### config.mk
export PLATFORM = asap7
export DESIGN_NAME = video_timing_gen
export DESIGN_NICKNAME = d
export VERILOG_FILES = /design/src/rtl/vga_timing_pkg.sv /design/src/rtl/video_delay_line.sv /design/src/rtl/video_timing_gen.sv
export SDC_FILE = /design/constraint.sdc
export NUM_CORES = 1
export LEC_CHECK = 0
export ABC_AREA = 1
export BUFFER_PORTS_ARGS = -buffer_cell BUFx2_ASAP7_75t_R
export CAP_MARGIN = 20
export CELL_PAD_IN_SITES_DETAIL_PLACEMENT = 2
export CELL_PAD_IN_SITES_GLOBAL_PLACEMENT = 2
export CORE_ASPECT_RATIO = 0.75
export CORE_MARGIN = 1
export CORE_UTILIZATION = 43
export CORNER = BC
export CTS_CLUSTER_SIZE = 16
export DETAILED_ROUTE_END_ITERATION = 12
export PLACE_DENSITY = 0.84
export SKIP_LAST_GASP = 1
export SLEW_MARGIN = 20
export SYNTH_ARGS = -nofsm -noshare
export SYNTH_HDL_FRONTEND = slang
export SYNTH_SLANG_ARGS = --single-unit
### constraint.sdc
# times in ps, capacitances in fF
create_clock -name vga_clk -period 520 [get_ports vga_clk]
set_clock_uncertainty 5 [all_clocks]
set_input_delay 52 -clock vga_clk [delete_from_list [all_inputs] [get_ports vga_clk]]
set_output_delay 52 -clock vga_clk [all_outputs]
set_load 2 [all_outputs]
### src/rtl/vga_timing_pkg.sv
// ---------------------------------------------------------------------------
// vga_timing_pkg
//
// Shared raster timing constants for the video timing generator family, plus
// the helper functions used to size and sanity-check a raster geometry while
// the design elaborates.
//
// Contents:
//   VGA640_*   : 640x480 @ 60 Hz (25.175 MHz pixel clock), negative syncs
//   SVGA800_*  : 800x600 @ 60 Hz (40 MHz pixel clock), positive syncs
//   timing_total() : total length of one axis (sync + back + active + front)
//   timing_fits()  : true when a coordinate of the given width can hold
//                    every active position of the axis (0 .. active-1)
// ---------------------------------------------------------------------------
package vga_timing_pkg;

  // 640x480 @ 60 Hz
  localparam int   VGA640_H_ACTIVE = 640;
  localparam int   VGA640_H_FRONT  = 16;
  localparam int   VGA640_H_SYNC   = 96;
  localparam int   VGA640_H_BACK   = 48;
  localparam int   VGA640_V_ACTIVE = 480;
  localparam int   VGA640_V_FRONT  = 10;
  localparam int   VGA640_V_SYNC   = 2;
  localparam int   VGA640_V_BACK   = 33;
  localparam logic VGA640_HS_POL   = 1'b0;
  localparam logic VGA640_VS_POL   = 1'b0;

  // 800x600 @ 60 Hz
  localparam int   SVGA800_H_ACTIVE = 800;
  localparam int   SVGA800_H_FRONT  = 40;
  localparam int   SVGA800_H_SYNC   = 128;
  localparam int   SVGA800_H_BACK   = 88;
  localparam int   SVGA800_V_ACTIVE = 600;
  localparam int   SVGA800_V_FRONT  = 1;
  localparam int   SVGA800_V_SYNC   = 4;
  localparam int   SVGA800_V_BACK   = 23;
  localparam logic SVGA800_HS_POL   = 1'b1;
  localparam logic SVGA800_VS_POL   = 1'b1;

  // Length of one axis in pixels (horizontal) or lines (vertical).
  function automatic int timing_total(input int sync_w, input int back_w,
                                      input int active_w, input int front_w);
    return sync_w + back_w + active_w + front_w;
  endfunction

  // A coordinate of coord_w bits must reach active_w-1 without wrapping,
  // otherwise xPos/yPos alias and the start strobes fire more than once.
  function automatic bit timing_fits(input int active_w, input int coord_w);
    return (active_w >= 1) && (coord_w >= 1) && (coord_w <= 30) &&
           ((active_w - 1) < (1 << coord_w));
  endfunction

endpackage

### src/rtl/video_delay_line.sv
// ---------------------------------------------------------------------------
// video_delay_line
//
// Enable-gated shift register used to align the raster outputs with a
// downstream pixel pipeline. Every stage advances only on clock edges where
// enable is high, so a divided pixel clock delays by DEPTH pixels, not by
// DEPTH raw clocks. All stages reset asynchronously to RST_VAL, which lets
// the caller give each bit of the bus its own idle level (e.g. an inactive
// sync polarity). DEPTH = 0 collapses to a plain wire.
//
// Parameters:
//   W       : bus width
//   DEPTH   : number of register stages (0 = combinational pass-through)
//   RST_VAL : per-bit value loaded into every stage on reset
//
// Ports:
//   vga_clk  in  1  pixel clock, posedge
//   reset_n  in  1  asynchronous active-low reset
//   enable   in  1  stage advance enable
//   din      in  W  bus into the first stage
//   dout     out W  bus out of the last stage
// ---------------------------------------------------------------------------
module video_delay_line #(
  parameter int           W       = 8,
  parameter int           DEPTH   = 0,
  parameter logic [W-1:0] RST_VAL = '0
) (
  input  logic         vga_clk,
  input  logic         reset_n,
  input  logic         enable,
  input  logic [W-1:0] din,
  output logic [W-1:0] dout
);

  if (DEPTH == 0) begin : g_wire
    // Clock, reset and enable have no work to do without stages; folding
    // them into an unused sink keeps the port list identical for any DEPTH.
    logic unused_ctrl;
    assign unused_ctrl = &{1'b0, vga_clk, reset_n, enable};
    assign dout = din;
  end else begin : g_pipe
    logic [W-1:0] taps [DEPTH];

    // Shift the whole bus one stage per enabled edge; reset drops every
    // stage back to the idle pattern at once so no stale pixel leaks out
    // after a mid-frame reset.
    always_ff @(posedge vga_clk or negedge reset_n) begin
      if (!reset_n) begin
        for (int i = 0; i < DEPTH; i++) begin
          taps[i] <= RST_VAL;
        end
      end else if (enable) begin
        taps[0] <= din;
        for (int i = 1; i < DEPTH; i++) begin
          taps[i] <= taps[i-1];
        end
      end
    end

    assign dout = taps[DEPTH-1];
  end

endmodule

### src/rtl/video_timing_gen.sv
// ---------------------------------------------------------------------------
// video_timing_gen
//
// Parametrised raster timing generator. Two counters walk the raster in the
// order sync, back porch, active, front porch on both axes. The counter state
// is decoded into syncs, blanking, active coordinates and start strobes; the
// decode is registered on the same enabled edge that advances the counters
// and then passes through an optional PIPE_DLY-stage delay line, so every
// output stays aligned with every other one.
//
// Ports:
//   vga_clk      in  1    pixel clock, posedge
//   reset_n      in  1    asynchronous active-low reset
//   enable       in  1    pixel clock enable; low freezes counters and pipe
//   HS           out 1    horizontal sync, active level HS_POL
//   VS           out 1    vertical sync, active level VS_POL
//   blank_n      out 1    high during active video
//   xPos         out X_W  active column, 0 while blanked
//   yPos         out Y_W  active row, 0 while blanked
//   line_start   out 1    one enabled cycle on the first pixel of each line
//   frame_start  out 1    one enabled cycle on pixel (0,0) of each frame
// ---------------------------------------------------------------------------
module video_timing_gen
  import vga_timing_pkg::*;
#(
  parameter int   H_ACTIVE = VGA640_H_ACTIVE,
  parameter int   H_FRONT  = VGA640_H_FRONT,
  parameter int   H_SYNC   = VGA640_H_SYNC,
  parameter int   H_BACK   = VGA640_H_BACK,
  parameter int   V_ACTIVE = VGA640_V_ACTIVE,
  parameter int   V_FRONT  = VGA640_V_FRONT,
  parameter int   V_SYNC   = VGA640_V_SYNC,
  parameter int   V_BACK   = VGA640_V_BACK,
  parameter logic HS_POL   = VGA640_HS_POL,
  parameter logic VS_POL   = VGA640_VS_POL,
  parameter int   PIPE_DLY = 0,
  parameter int   X_W      = 11,
  parameter int   Y_W      = 10
) (
  input  logic           vga_clk,
  input  logic           reset_n,
  input  logic           enable,
  output logic           HS,
  output logic           VS,
  output logic           blank_n,
  output logic [X_W-1:0] xPos,
  output logic [Y_W-1:0] yPos,
  output logic           line_start,
  output logic           frame_start
);

  localparam int H_TOTAL     = timing_total(H_SYNC, H_BACK, H_ACTIVE, H_FRONT);
  localparam int V_TOTAL     = timing_total(V_SYNC, V_BACK, V_ACTIVE, V_FRONT);
  localparam int H_ACT_START = H_SYNC + H_BACK;
  localparam int V_ACT_START = V_SYNC + V_BACK;
  localparam int H_ACT_END   = H_TOTAL - H_FRONT;
  localparam int V_ACT_END   = V_TOTAL - V_FRONT;

  localparam int HC_W = (H_TOTAL > 2) ? $clog2(H_TOTAL) : 1;
  localparam int VC_W = (V_TOTAL > 2) ? $clog2(V_TOTAL) : 1;

  localparam logic [HC_W-1:0] H_LAST = HC_W'(H_TOTAL - 1);
  localparam logic [VC_W-1:0] V_LAST = VC_W'(V_TOTAL - 1);

  // Output bus layout, MSB first: HS, VS, blank_n, xPos, yPos, line_start,
  // frame_start. The idle pattern holds both syncs at their inactive level.
  localparam int BUS_W = 5 + X_W + Y_W;
  localparam logic [BUS_W-1:0] RST_BUS =
    {~HS_POL, ~VS_POL, 1'b0, {X_W{1'b0}}, {Y_W{1'b0}}, 1'b0, 1'b0};

  // Reject geometries that cannot be represented before anything is built.
  if (!timing_fits(H_ACTIVE, X_W)) begin : g_bad_x_w
    $error("video_timing_gen: X_W too narrow for H_ACTIVE");
  end
  if (!timing_fits(V_ACTIVE, Y_W)) begin : g_bad_y_w
    $error("video_timing_gen: Y_W too narrow for V_ACTIVE");
  end
  if (PIPE_DLY < 0 || PIPE_DLY > 7) begin : g_bad_dly
    $error("video_timing_gen: PIPE_DLY must be 0..7");
  end
  if (H_SYNC < 1 || V_SYNC < 1 || H_BACK < 0 || V_BACK < 0 ||
      H_FRONT < 0 || V_FRONT < 0) begin : g_bad_porch
    $error("video_timing_gen: sync widths must be >= 1, porches >= 0");
  end

  logic [HC_W-1:0] h_cnt;
  logic [VC_W-1:0] v_cnt;

  // Raster position. The horizontal counter wraps every line and carries
  // into the vertical counter, which wraps at the end of the last line.
  always_ff @(posedge vga_clk or negedge reset_n) begin
    if (!reset_n) begin
      h_cnt <= '0;
      v_cnt <= '0;
    end else if (enable) begin
      if (h_cnt == H_LAST) begin
        h_cnt <= '0;
        if (v_cnt == V_LAST) begin
          v_cnt <= '0;
        end else begin
          v_cnt <= v_cnt + VC_W'(1);
        end
      end else begin
        h_cnt <= h_cnt + HC_W'(1);
      end
    end
  end

  logic [31:0]      h_wide;
  logic [31:0]      v_wide;
  logic             h_sync;
  logic             v_sync;
  logic             h_active;
  logic             v_active;
  logic             active;
  logic [HC_W-1:0]  h_off;
  logic [VC_W-1:0]  v_off;
  logic [X_W-1:0]   x_next;
  logic [Y_W-1:0]   y_next;
  logic             line_start_next;
  logic             frame_start_next;
  logic [BUS_W-1:0] decode_bus;

  // Decode the current counter state. Comparisons are done at 32 bits so a
  // zero front porch (active end equal to the total) cannot wrap the bound.
  // Coordinates are the counter-width difference truncated to X_W/Y_W.
  always_comb begin
    h_wide   = 32'(h_cnt);
    v_wide   = 32'(v_cnt);
    h_sync   = h_wide < 32'(H_SYNC);
    v_sync   = v_wide < 32'(V_SYNC);
    h_active = (h_wide >= 32'(H_ACT_START)) && (h_wide < 32'(H_ACT_END));
    v_active = (v_wide >= 32'(V_ACT_START)) && (v_wide < 32'(V_ACT_END));
    active   = h_active && v_active;

    h_off  = h_cnt - HC_W'(H_ACT_START);
    v_off  = v_cnt - VC_W'(V_ACT_START);
    x_next = '0;
    y_next = '0;
    if (active) begin
      x_next = X_W'(h_off);
      y_next = Y_W'(v_off);
    end

    line_start_next  = active && (x_next == '0);
    frame_start_next = line_start_next && (y_next == '0);

    decode_bus = {h_sync ? HS_POL : ~HS_POL,
                  v_sync ? VS_POL : ~VS_POL,
                  active, x_next, y_next,
                  line_start_next, frame_start_next};
  end

  logic [BUS_W-1:0] decode_q;

  // Register the decode on the same enabled edge that moves the counters,
  // so outputs always describe the position the counters just left.
  always_ff @(posedge vga_clk or negedge reset_n) begin
    if (!reset_n) begin
      decode_q <= RST_BUS;
    end else if (enable) begin
      decode_q <= decode_bus;
    end
  end

  logic [BUS_W-1:0] out_bus;

  video_delay_line #(
    .W       (BUS_W),
    .DEPTH   (PIPE_DLY),
    .RST_VAL (RST_BUS)
  ) u_delay (
    .vga_clk (vga_clk),
    .reset_n (reset_n),
    .enable  (enable),
    .din     (decode_q),
    .dout    (out_bus)
  );

  assign {HS, VS, blank_n, xPos, yPos, line_start, frame_start} = out_bus;

endmodule

# ---- After elaboration in Yosys (flattened, before gate mapping)
# Cells that the tools add are included.
dict set report op_classes {
  addsub 4
  n_lt_le_gt_ge 6
  eq_ne 2
  n_mux 6
  n_reduce_logical 8
}
# op count
set op_table {}
lappend op_table {{$mux 10} 4}
lappend op_table {{$add 10x1->10 const B} 2}
lappend op_table {{$eq 10x10->1 const B} 2}
lappend op_table {{$lt 10x10->1 const B} 2}
lappend op_table {{$logic_not 11->1} 1}
lappend op_table {{$ge 10x6->1 const B} 1}
lappend op_table {{$ge 10x8->1 const B} 1}
lappend op_table {{$logic_not 10->1} 1}
lappend op_table {{$lt 10x2->1 const B} 1}
lappend op_table {{$lt 10x7->1 const B} 1}
lappend op_table {{$sub 10x6->10 const B} 1}
lappend op_table {{$sub 10x8->10 const B} 1}
lappend op_table {{$logic_and 1x1->1} 5}
lappend op_table {{$mux 1} 2}
lappend op_table {{$reduce_and 2->1} 1}
dict set report word_totals {
  register_bits 46
  inputBits 3
}

# ---- Logic depth before layout (Yosys ltp)
# Gate-level depths: netlist of the first run.
dict set report logic_depth {
  ltp_word 7
  mapped_depth 11
  ltp_nobuf 11
}

# ---- Hierarchy
# Synthesis of the first run repeated with hierarchy kept, for this count alone.
dict set report unflattened {
  cells_unflattened 298
  area_unflattened_um2 40.547
}
# module n_inst cells_per_inst area_per_inst_um2 seq_area_each_um2
set modules_own_cells {}
lappend modules_own_cells {video_timing_gen 1 272 38.652 16.680}
lappend modules_own_cells {video_delay_line 1 26 1.895 0.000}

# ---- Worst setup path after synthesis of the first run
# No wires, ideal clock.
dict set report synth_timing {
  path_kind {register -> register}
  start {register h_cnt[0]}
  end {register v_cnt[5]}
  arrival_ps 199.1
  t_required_ps 500.3
  slack_ps 301.3
  path_stages_with_launch 10
  synth_period_minus_slack_ps 218.7
  cell_sequence {DFFASRHQNx1 > NOR2x2 > NAND2x1 > NOR2x1 > NAND2x2 > NOR2x1 > AND3x1 > NAND2x1 > NOR2x1 > XOR2x2}
}
dict set report synth_between {
  elab_chain_len 2
}
# element line_no
set synth_rtl {}
lappend synth_rtl {{start, declared} video_timing_gen.sv:86} ;# logic [HC_W-1:0] h_cnt;
lappend synth_rtl {{start signal, assigned} video_timing_gen.sv:104} ;# h_cnt <= h_cnt + HC_W'(1);
lappend synth_rtl {{$eq 10x10->1} video_timing_gen.sv:96} ;# if (h_cnt == H_LAST) begin
lappend synth_rtl {{$reduce_and 2->1 (no line)} -}
lappend synth_rtl {{end signal, assigned} video_timing_gen.sv:101} ;# v_cnt <= v_cnt + VC_W'(1);
lappend synth_rtl {{end, declared} video_timing_gen.sv:87} ;# logic [VC_W-1:0] v_cnt;
# Every way passes these cells.
# A chain may end at the register's enable or synchronous reset.

# ---- Worst setup path in the final report of the first run
# Same ends and word-level chain as after synthesis.

==> run metrics, run 1 <==
number of buffers added for setup after CTS=0; area of the die=133 um^2; final antenna-violating net count=0; combined area of the multi-input logic cells=between 15 and 20 um^2; placed inst area=43.4 um^2; Core ar.=88.4 um^2; library cells used by synthesis=37; setup slack on the worst flop-to-flop path=about 270 ps; synthesized netlist cell count=274; status=finished clean; number of global-route vias before repair=2463; number of rows created at floorplan=30; switching power of the nets=206 uW; worst max-slew margin expressed relative to the limit=52.0%; Clock Latency Late Sink=approximately 42 ps; number of storage elements in the synthesis netlist=44; post-route minimum period=246 ps; largest stage delay on the critical path=59 ps; die width=13.0 um; Routed M4 length=about 45 um; transition at the pin with the smallest max-transition slack=154 ps; number of clock buffers inserted by TritonCTS=5; CTS tree=built; number of DRC markers in iteration 0=46; Reg clk slew, reported paths=18 ps; Layout Cell Area excl Fill=~44 um^2; ys async rst share=between 90% and 100%; pins over their slew limit=0; crit path buf inv count=0; Setup-failing EPs final=0; maximum fanout along the worst path=4; startpoint types=flop; number of cells on the worst reg-to-reg path=9; achievable clock frequency=4060 MHz; Critical Path End Type=flop; critical path required time=around 540 ps; Initial Utilization=between 40% and 50%; WL final=749 um; weighted congestion reported at the end of routability-driven placement=0.530; Hold WS=29.6 ps; average instance area after synthesis=between 0.1 and 0.15 um^2; capture point of the critical path=v_cnt[5]; fill cell instance count of the final layout=601; routed length on M2=350 um; Max Cap Viol=0; most instantiated flip-flop cell in the synthesis netlist=DFFASRHQNx1_ASAP7_75t_R; mean routed wirelength per cell=1.86 um; final cycle utilization of the critical path=roughly 47%; post-cts sizing count=0; Detail Placement HPWL=between 500 and 600 um; cell-by-cell trace of the critical path=NOR2x2 > NAND2x1 > NOR2x1 > NAND2x2 > NOR2x1 > AND3x1 > NAND2x1 > NOR2x1 > XOR2x2; ratio of cells with drive above 1 in the final layout=between 20 and 30%; Leak=0.0223 uW; DRC violations left=0; first-pass GRT wire length=1.24 mm; Final Net Count=between 300 and 400; P_int=between 200 and 300 uW; maximum count of clock buffers along a single path=2; Diodes inserted=0; type of the most critical hold path=primary input to asynchronous set/reset pin; total grt overflow=0; category of cells accounting for the largest share of critical-path delay=simple AND/OR/NAND/NOR gates; Synth warnings=1; root buffer selected by CTS=BUFx4_ASAP7_75t_R; commonest non-fill, non-tap cell in the layout=INVx1_ASAP7_75t_R; Worst Path Arrival=271 ps; power density over the cells=11100 mW/mm^2; maximum VDD drop=approximately 0.0031 V; # IOs=29; clock power share=15.6%; via density per instance=6.16; combinational cell fraction of total power=46.2%; IO Port Bufs=26; Design Power=490 uW; slowest library cell on the worst path=DFFASRHQNx1_ASAP7_75t_R; total global routing track utilization=7.39%; vias after detailed routing=2476; pin count of the biggest net entering global routing=45; sequential standard cell area=approximately 17 um^2; most frequent cells in the layout=51 x INVx1_ASAP7_75t_R, 44 x DFFASRHQNx1_ASAP7_75t_R, 44 x TIEHIx1_ASAP7_75t_R, 28 x BUFx2_ASAP7_75t_R, 21 x NOR2x1_ASAP7_75t_R; worst setup path startpoint=h_cnt[0]; launch instance of the worst register-to-register path=h_cnt[0]; Seq pwr share=a little under two fifths; switching share of power=42.1%; cell with the most instances on the worst path=NOR2x1_ASAP7_75t_R; routed length on M3=336 um; cell area after synthesis=between 30 and 40 um^2; total negative setup slack=0 ps; synthesis-to-layout area growth=14.1%; part of the Yosys area used for sequential elements=43.0%; total of hold buffers inserted after clock tree synthesis=0; Crit Path Class=flop to flop; overall die height=10.2 um; RSZ-0062 raised after global routing=false; hold violation count in the final report=0; total number of clock tree sinks=44; critical path depth in cells=9; TritonRoute pass-1 iters=3; reg2reg end=v_cnt[5]; H-Tree Depth=2
worst min-delay path by stage:
stage | startpoint | slack (ps) | endpoint | cells past startpoint
6_report | reset_n | 30 | v_cnt[5] | 1
5_1_grt | reset_n | 33 | v_cnt[5] | 1
4_1_cts | reset_n | 34 | v_cnt[5] | 1
3_5_place_dp | decode_q[9] | 33 | decode_q[9] | 1
3_3_place_gp | decode_q[5] | 33 | decode_q[5] | 1
2_1_floorplan | reset_n | 21 | decode_q[24] | 0
kinds of logic (layout without fill, tap and decap cells):
| group | count (synthesis) | after routing | synth area share (%) |
|---|---|---|---|
| XOR/XNOR | 18 | 18 | 7.44 |
| AO/OA/AOI/OAI | 56 | 56 | 16.5 |
| buffers and inverters | 64 | 88 | 8.68 |
| other | 2 | 46 | 0.225 |
| AND/OR/NAND/NOR | 90 | 90 | 24.2 |
| flip-flops | 44 | 44 | 43.0 |
layer usage:
layer	vias up	global-route usage (%)	share of wire [%]
M1	946	-	-
M2	1428	19.0	47
M3	84	13.6	45
M4	18	1.98	6.0
M5	0	1.52	2.1
M6	0	0	0
M7	-	0	0
registers in the layout, summed over array words and instances, names as in the netlist:
signal    cells
decode_q     24
v_cnt        10
h_cnt        10
power by group through the flow:
stage | logic (uW) | registers [uW] | clock network, uW
5_1_grt | 238 | 190 | 82.0
3_5_place_dp | 227 | 190 | 0
3_3_place_gp | 224 | 189 | 0
2_1_floorplan | 206 | 178 | 0
6_report | 226 | 187 | 76.5
4_1_cts | 227 | 188 | 78.1
worst reg2reg max path, stage delays in order, from the launching register on:
cell                     delay [ps]
DFFASRHQNx1_ASAP7_75t_R          59
NOR2x2_ASAP7_75t_R               20
NAND2x1_ASAP7_75t_R              16
NOR2x1_ASAP7_75t_R               23
NAND2x2_ASAP7_75t_R              18
NOR2x1_ASAP7_75t_R               12
AND3x1_ASAP7_75t_R               22
NAND2x1_ASAP7_75t_R              18
NOR2x1_ASAP7_75t_R               14
XOR2x2_ASAP7_75t_R               28
cell type report:
cell class	instances	share of cell area (%)
Sequential cell	44	37.7
Clock buffer	8	1.88
Timing Repair Buffer	26	4.28
Tie cell	46	4.54
Inverter	54	5.53
Tap cell	60	3.95
Multi-Input combinational cell	164	42.1
synthesized netlist by cell type (2+ instances only):
library cell / n / area share (%)
INVx1_ASAP7_75t_R: 51 / 5.7
DFFASRHQNx1_ASAP7_75t_R: 44 / 43
NOR2x1_ASAP7_75t_R: 21 / 4.7
NAND2x1_ASAP7_75t_R: 20 / 4.5
AO21x1_ASAP7_75t_R: 17 / 3.8
XOR2x2_ASAP7_75t_R: 17 / 7.0
AND3x1_ASAP7_75t_R: 14 / 3.2
OAI21x1_ASAP7_75t_R: 13 / 3.9
AND2x2_ASAP7_75t_R: 9 / 2.0
AO22x2_ASAP7_75t_R: 7 / 2.6
OA21x2_ASAP7_75t_R: 7 / 1.8
NAND2x2_ASAP7_75t_R: 6 / 2.3
NOR2x2_ASAP7_75t_R: 6 / 2.3
BUFx2_ASAP7_75t_R: 5 / 0.94
NOR3x1_ASAP7_75t_R: 5 / 2.1
AOI21x1_ASAP7_75t_R: 4 / 1.2
BUFx3_ASAP7_75t_R: 3 / 0.68
OAI22x1_ASAP7_75t_R: 3 / 1.1
AOI211x1_ASAP7_75t_R: 2 / 0.90
BUFx6f_ASAP7_75t_R: 2 / 0.75
OR4x1_ASAP7_75t_R: 2 / 0.53
per-stage QoR:
| step | util [%] | cells | setup slack, ps |
|---|---|---|---|
| finish | 50.1 | 402 | 274 |
| global route | 50.1 | 402 | 264 |
| CTS | 50.1 | 402 | 274 |
| detailed placement | 49.2 | 394 | 239 |
| global placement | 49.2 | 394 | 243 |
| floorplan | - | 318 | 301 |
No activity file was read; power rests on OpenSTA's default activity.
==> run 2: changes to the inputs <==
Settings changed: ABC_AREA 1 to 0, CORE_UTILIZATION 43 to 40, PLACE_DENSITY 0.84 to 0.78.
Clock period 520 ps to 240 ps, I/O delays scaled along.
==> run 2 against run 1 <==
Clock power up 130%. Design area down 5.8%. Largest power group unchanged. Final cell count fell by 7.5%. The flow now finishes with violations (negative hold slack). Critical endpoint is now decode_q[20].
==> run metrics, run 2 <==
Critical Path End Type=flop (unchanged); DRC violations left=0 (unchanged); type of the most critical hold path=primary input to asynchronous set/reset pin (unchanged); dominant cell type by area after synthesis=DFFASRHQNx1_ASAP7_75t_R (unchanged); total global routing track utilization=7.04% (was 7.39%); post-route minimum period=221 ps (was 246 ps); overall die height=10.1 um (was 10.2 um); Crit Path Class=flop to flop (unchanged); most instantiated flip-flop cell in the synthesis netlist=DFFASRHQNx1_ASAP7_75t_R (unchanged); die width=12.8 um (was 13.0 um); maximum fanout along the worst path=11 (was 4); total grt overflow=0 (unchanged); cell area after synthesis=35.2 um^2 (was 38.8 um^2); launch instance of the worst register-to-register path=v_cnt[7] (was h_cnt[0]); Synth warnings=1 (unchanged); setup slack on the worst flop-to-flop path=19 ps (was 274 ps); largest stage delay on the critical path=55 ps (was 59 ps); RSZ-0062 raised after global routing=false (unchanged); worst setup path startpoint=v_cnt[7] (was h_cnt[0]); status=finished with violations (was finished clean); worst max-slew margin expressed relative to the limit=68.6% (was 52.0%); first-pass GRT wire length=1.16 mm (was 1.24 mm); fill cell instance count of the final layout=564 (was 601); slowest library cell on the worst path=DFFASRHQNx1_ASAP7_75t_R (unchanged); most frequent cells in the layout=44 x DFFASRHQNx1_ASAP7_75t_R, 44 x TIEHIx1_ASAP7_75t_R, 35 x INVx1_ASAP7_75t_R, 28 x BUFx2_ASAP7_75t_R, 19 x BUFx3_ASAP7_75t_R (was 51 x INVx1_ASAP7_75t_R, 44 x DFFASRHQNx1_ASAP7_75t_R, 44 x TIEHIx1_ASAP7_75t_R, 28 x BUFx2_ASAP7_75t_R, 21 x NOR2x1_ASAP7_75t_R); WL final=730 um (was 749 um); hold violation count in the final report=4 (was 0); transition at the pin with the smallest max-transition slack=100 ps (was 154 ps); achievable clock frequency=4520 MHz (was 4060 MHz); Max Cap Viol=0 (unchanged); Reg clk slew, reported paths=19 ps (was 18 ps); CTS tree=built (unchanged); # IOs=29 (unchanged); largest registers ranked by flip-flop count=decode_q x24, h_cnt x10, v_cnt x10 (unchanged); average instance area after synthesis=0.150 um^2 (was 0.142 um^2); fraction of post-synthesis cell area in the top cell type by area=47.4% (was 43.0%); number of flip-flops under the largest register name=24 (unchanged); root buffer selected by CTS=BUFx4_ASAP7_75t_R (unchanged); sequential standard cell area=16.7 um^2 (unchanged); Final Net Count=317 (was 344); ratio of cells with drive above 1 in the final layout=32.8% (was 27.8%); post-placement worst setup slack=22.4 ps (was 239 ps); critical path required time=271 ps (was 545 ps); number of DRC markers in iteration 0=96 (was 46); maximum VDD drop=0.00800 V (was 0.00314 V); register with the most flip-flops=decode_q (unchanged); cell-by-cell trace of the critical path=BUFx3 > AND4x1 > AOI211x1 > OA211x2 > NAND2x2 > OAI22x1 (was NOR2x2 > NAND2x1 > NOR2x1 > NAND2x2 > NOR2x1 > AND3x1 > NAND2x1 > NOR2x1 > XOR2x2); area of the die=130 um^2 (was 133 um^2); Diodes inserted=0 (unchanged); Setup-failing EPs final=0 (unchanged); TritonRoute pass-1 iters=2 (was 3); pins over their slew limit=0 (unchanged); Hold WS=-1.24 ps (was 29.6 ps); category of cells accounting for the largest share of critical-path delay=compound AO/OA/AOI/OAI gates (was simple AND/OR/NAND/NOR gates); final cycle utilization of the critical path=92.1% (was 47.3%); total negative setup slack=0 ps (unchanged); Detail Placement HPWL=556 um (was 590 um); reg2reg end=decode_q[20] (was v_cnt[5]); number of storage elements in the synthesis netlist=44 (unchanged); Synth top cells by count=44 x DFFASRHQNx1_ASAP7_75t_R, 35 x INVx1_ASAP7_75t_R, 13 x OR3x1_ASAP7_75t_R, 12 x OAI22x1_ASAP7_75t_R (was 51 x INVx1_ASAP7_75t_R, 44 x DFFASRHQNx1_ASAP7_75t_R, 21 x NOR2x1_ASAP7_75t_R, 20 x NAND2x1_ASAP7_75t_R); pin count of the biggest net entering global routing=29 (was 45); final antenna-violating net count=0 (unchanged); vias after detailed routing=2430 (was 2476); Initial Utilization=41.6% (was 43.9%); H-Tree Depth=2 (unchanged); Core ar.=84.6 um^2 (was 88.4 um^2); via density per instance=6.53 (was 6.16); Leak=0.0203 uW (was 0.0223 uW); ys async rst share=100% (unchanged); critical path depth in cells=6 (was 9); post-cts sizing count=0 (unchanged); weighted congestion reported at the end of routability-driven placement=0.536 (was 0.530); power density over the cells=22600 mW/mm^2 (was 11100 mW/mm^2); synthesis-to-layout area growth=18.6% (was 14.1%); number of buffers added for setup after CTS=0 (unchanged); part of the Yosys area used for sequential elements=47.4% (was 43.0%); number of rows created at floorplan=29 (was 30); number of cells on the worst reg-to-reg path=6 (was 9); library cells used by synthesis=30 (was 37); IO Port Bufs=26 (unchanged); largest cells by area after synthesis=DFFASRHQNx1_ASAP7_75t_R 47%, XNOR2x2_ASAP7_75t_R 5.0%, OAI22x1_ASAP7_75t_R 5.0% (was DFFASRHQNx1_ASAP7_75t_R 43%, XOR2x2_ASAP7_75t_R 7.0%, INVx1_ASAP7_75t_R 5.7%); Clock Latency Late Sink=42 ps (about the same); violations in the final reports=negative hold slack; number of clock buffers inserted by TritonCTS=5 (unchanged); most repeated cell in the gate-level netlist after synthesis=DFFASRHQNx1_ASAP7_75t_R (was INVx1_ASAP7_75t_R); fin worst setup slack=18.9 ps (was 274 ps); total number of clock tree sinks=44 (unchanged); startpoint types=flop (unchanged); number of global-route vias before repair=2303 (was 2463); crit path buf inv count=1 (was 0); Worst Path Arrival=252 ps (was 271 ps); maximum count of clock buffers along a single path=2 (unchanged); combined area of the multi-input logic cells=15.3 um^2 (was 18.7 um^2); capture point of the critical path=decode_q[20] (was v_cnt[5]); synthesized netlist cell count=234 (was 274); mean routed wirelength per cell=1.96 um (was 1.86 um)
[run 2: cell count changes in the layout (fill, tap and decap cells not counted), moves of 9 or more]
cell and change:
BUFx3_ASAP7_75t_R +19, INVx1_ASAP7_75t_R -16, NOR2x1_ASAP7_75t_R -15, NAND2x1_ASAP7_75t_R -14, OR3x1_ASAP7_75t_R +13, XNOR2x2_ASAP7_75t_R +10
OAI21x1_ASAP7_75t_R -9, OAI22x1_ASAP7_75t_R +9
[run 2: per-stage QoR]
step / util [%] / total power (uW) / instance area [um^2] / cells
6_report: 49.3 / 943 / 41.7 / 372
5_1_grt: 49.3 / 974 / 41.7 / 372
4_1_cts: 49.3 / 948 / 41.7 / 372
3_5_place_dp: 48.3 / 779 / 40.8 / 364
3_3_place_gp: 48.3 / 773 / 40.8 / 364
2_1_floorplan: - / 682 / 37.1 / 278
[run 2: where the power goes]
group | switching, uW | internal [uW]
Combinational | 195 | 211
Sequential | 58.2 | 306
Clock | 89.6 | 83.6
[run 2: cells by family (layout without fill, tap and decap cells)]
| family | count (synthesis) | after routing | synth area share [%] |
|---|---|---|---|
| AOI/OAI and AO/OA | 50 | 50 | 16.9 |
| xor gates and xnor gates | 21 | 21 | 9.57 |
| buffers and inverters | 53 | 89 | 8.91 |
| DFF | 44 | 44 | 47.4 |
| other | 2 | 46 | 0.249 |
| and+or+nand+nor | 64 | 64 | 16.9 |
[run 2: layout make-up]
| cell class | count | area share, % |
|---|---|---|
| well taps | 58 | 4.05 |
| multi-input cells | 135 | 36.6 |
| clock buffers | 7 | 1.96 |
| inverters | 36 | 3.88 |
| repair buffers | 46 | 8.70 |
| flip-flops and latches | 44 | 40.0 |
| tie cells | 46 | 4.82 |
[run 2: metal layers]
| metal | wire length, um | GRT usage [%] | up-vias |
|---|---|---|---|
| M7 | 0 | 0 | - |
| M4 | 37 | 2.09 | 16 |
| M5 | 8 | 0.922 | 0 |
| M2 | 320 | 16.4 | 1441 |
| M6 | 0 | 0 | 0 |
| M1 | - | - | 901 |
| M3 | 364 | 14.6 | 72 |
[run 2: what timing repair did]
item / in CTS / in global routing
hold buffers: 1 / 0
hold endpoints to repair: 25 / 0
endpoints found under the setup margin: 0 / 0
[run 2: worst min path at each step]
stage | depth (start not counted) | startpoint | endpoint | slack [ps]
2_1_floorplan | 0 | reset_n | decode_q[24] | -7
3_3_place_gp | 1 | decode_q[3] | decode_q[3] | 33
3_5_place_dp | 1 | decode_q[3] | decode_q[3] | 34
4_1_cts | 2 | reset_n | v_cnt[1] | 1
5_1_grt | 2 | reset_n | v_cnt[1] | 1
6_report | 2 | reset_n | v_cnt[1] | -1
==> run 3: changes to the inputs <==
Settings changed: REMOVE_ABC_BUFFERS set to 1.
==> run 3 against run 2 <==
The flow now finishes without violations. Register-to-register slack better by 4 ps. Maximum frequency grew 1.8%. First-iteration DRC count is 34% lower. Routed wire length up 5.2%. Die area unchanged. Worst setup slack better by 3.8 ps. Worst hold slack improved by 4.4 ps.
==> run metrics, run 3 (synthesis results as in run 2) <==
most frequent cells in the layout=44 x DFFASRHQNx1_ASAP7_75t_R, 44 x TIEHIx1_ASAP7_75t_R, 35 x INVx1_ASAP7_75t_R, 30 x BUFx2_ASAP7_75t_R, 19 x BUFx3_ASAP7_75t_R (was 44 x DFFASRHQNx1_ASAP7_75t_R, 44 x TIEHIx1_ASAP7_75t_R, 35 x INVx1_ASAP7_75t_R, 28 x BUFx2_ASAP7_75t_R, 19 x BUFx3_ASAP7_75t_R); number of global-route vias before repair=2369 (was 2303); Detail Placement HPWL=572 um (was 556 um); total number of clock tree sinks=44 (unchanged); type of the most critical hold path=primary input to flop (was primary input to asynchronous set/reset pin); Diodes inserted=0 (unchanged); register with the most flip-flops=decode_q (unchanged); # IOs=29 (unchanged); post-route minimum period=217 ps (was 221 ps); H-Tree Depth=2 (unchanged); hold violation count in the final report=0 (was 4); Worst Path Arrival=243 ps (was 252 ps); total of hold buffers inserted after clock tree synthesis=4 (was 1); Crit Path Class=flop to flop (unchanged); power density over the cells=22900 mW/mm^2 (was 22600 mW/mm^2); pin count of the biggest net entering global routing=28 (was 29); DRC violations left=0 (unchanged); total global routing track utilization=7.57% (was 7.04%); post-cts sizing count=0 (unchanged); total negative setup slack=0 ps (unchanged); transition at the pin with the smallest max-transition slack=84.6 ps (was 100 ps); Setup-failing EPs final=0 (unchanged); TritonRoute pass-1 iters=2 (unchanged); die width=12.8 um (unchanged); number of rows created at floorplan=29 (unchanged); achievable clock frequency=4600 MHz (was 4520 MHz); WL final=768 um (was 730 um); root buffer selected by CTS=BUFx4_ASAP7_75t_R (unchanged); post-route core utilization=49.7% (was 49.3%); Clock Latency Late Sink=44 ps (was 42 ps); maximum fanout along the worst path=8 (was 11); synthesis-to-layout area growth=19.5% (was 18.6%); vias after detailed routing=2497 (was 2430); Max Cap Viol=0 (unchanged); maximum count of clock buffers along a single path=2 (unchanged); Leak=0.0206 uW (was 0.0203 uW); weighted congestion reported at the end of routability-driven placement=0.579 (was 0.536); final antenna-violating net count=0 (unchanged); number of flip-flops under the largest register name=24 (unchanged); IO Port Bufs=26 (unchanged); mean routed wirelength per cell=2.04 um (was 1.96 um); overall die height=10.1 um (unchanged); Initial Utilization=41.6% (unchanged); Critical Path End Type=flop (unchanged); startpoint types=flop (unchanged); pins over their slew limit=0 (unchanged); total grt overflow=0 (unchanged); final cycle utilization of the critical path=90.5% (was 92.1%); worst max-slew margin expressed relative to the limit=73.5% (was 68.6%); Core ar.=84.6 um^2 (unchanged); critical path required time=266 ps (was 271 ps); area of the die=130 um^2 (unchanged); number of buffers added for setup after CTS=0 (unchanged); Reg clk slew, reported paths=21 ps (was 19 ps); ratio of cells with drive above 1 in the final layout=33.6% (was 32.8%); Final Net Count=320 (was 317); largest registers ranked by flip-flop count=decode_q x24, h_cnt x10, v_cnt x10 (unchanged); number of clock buffers inserted by TritonCTS=5 (unchanged); status=finished clean (was finished with violations); first-pass GRT wire length=1.22 mm (was 1.16 mm); RSZ-0062 raised after global routing=false (unchanged); CTS tree=built (unchanged); via density per instance=6.64 (was 6.53); number of DRC markers in iteration 0=63 (was 96); maximum VDD drop=0.00668 V (was 0.00800 V)
==> run 3: path summary, 6_finish.rpt <==
path / start / endpoint / slack [ps] / cells past startpoint
worst min register to register: decode_q[23] / decode_q[23] / 34 / 1
worst max register to register: h_cnt[5] / v_cnt[6] / 23 / 5
min in group asynchronous: reset_n / decode_q[25] / 3 / 4
worst min-delay path: enable / decode_q[18] / 3 / 3
max in group asynchronous: reset_n / v_cnt[6] / 177 / 5
worst max-delay path: h_cnt[5] / v_cnt[6] / 23 / 5
==> run 3: per-layer routing <==
metal,wire length (um),vias up,GRT usage (%),part of all wire [%]
M7,0,-,0,0
M6,0,0,0,0
M5,14,0,1.71,1.8
M4,51,18,2.09,6.6
M3,358,110,14.5,47
M2,344,1461,18.7,45
M1,-,908,-,-
==> run 3: where the power goes <==
group / internal (uW) / total, uW / switching [uW]
sequential: 305 / 368 / 62.8
clock: 83.1 / 180 / 97.2
combinational: 215 / 415 / 200
total: 603 / 964 / 360
==> run 3: layout make-up <==
cell class / instances / area (um^2)
fill: 566 / 42.5
sequential: 44 / 16.7
multi-input combinational: 135 / 15.3
timing repair buffer: 49 / 3.85
tie: 46 / 2.01
tap: 58 / 1.69
inverter: 36 / 1.62
clock buffer: 6 / 0.744
clock inverter: 2 / 0.160
==> run 3: per-stage QoR <==
stage                     cell area, um^2  hold WS [ps]  std cells  setup WS [ps]  power, uW
final                                42.0          3.15        376           22.8        964
after global routing                 42.0          2.53        376           14.3        997
after CTS                            42.0          2.38        376           23.0        968
after detailed placement             40.8          31.5        364           25.0        788
after global placement               40.8          30.6        364           30.3        781
after floorplan                      35.6         -6.79        261           5.87        657
==> run 3: critical path, cell delays in order (launching register included) <==
cell	delay [ps]
DFFASRHQNx1_ASAP7_75t_R	62
INVx1_ASAP7_75t_R	17
OR4x1_ASAP7_75t_R	38
OR3x1_ASAP7_75t_R	33
OR3x1_ASAP7_75t_R	25
XOR2x2_ASAP7_75t_R	25
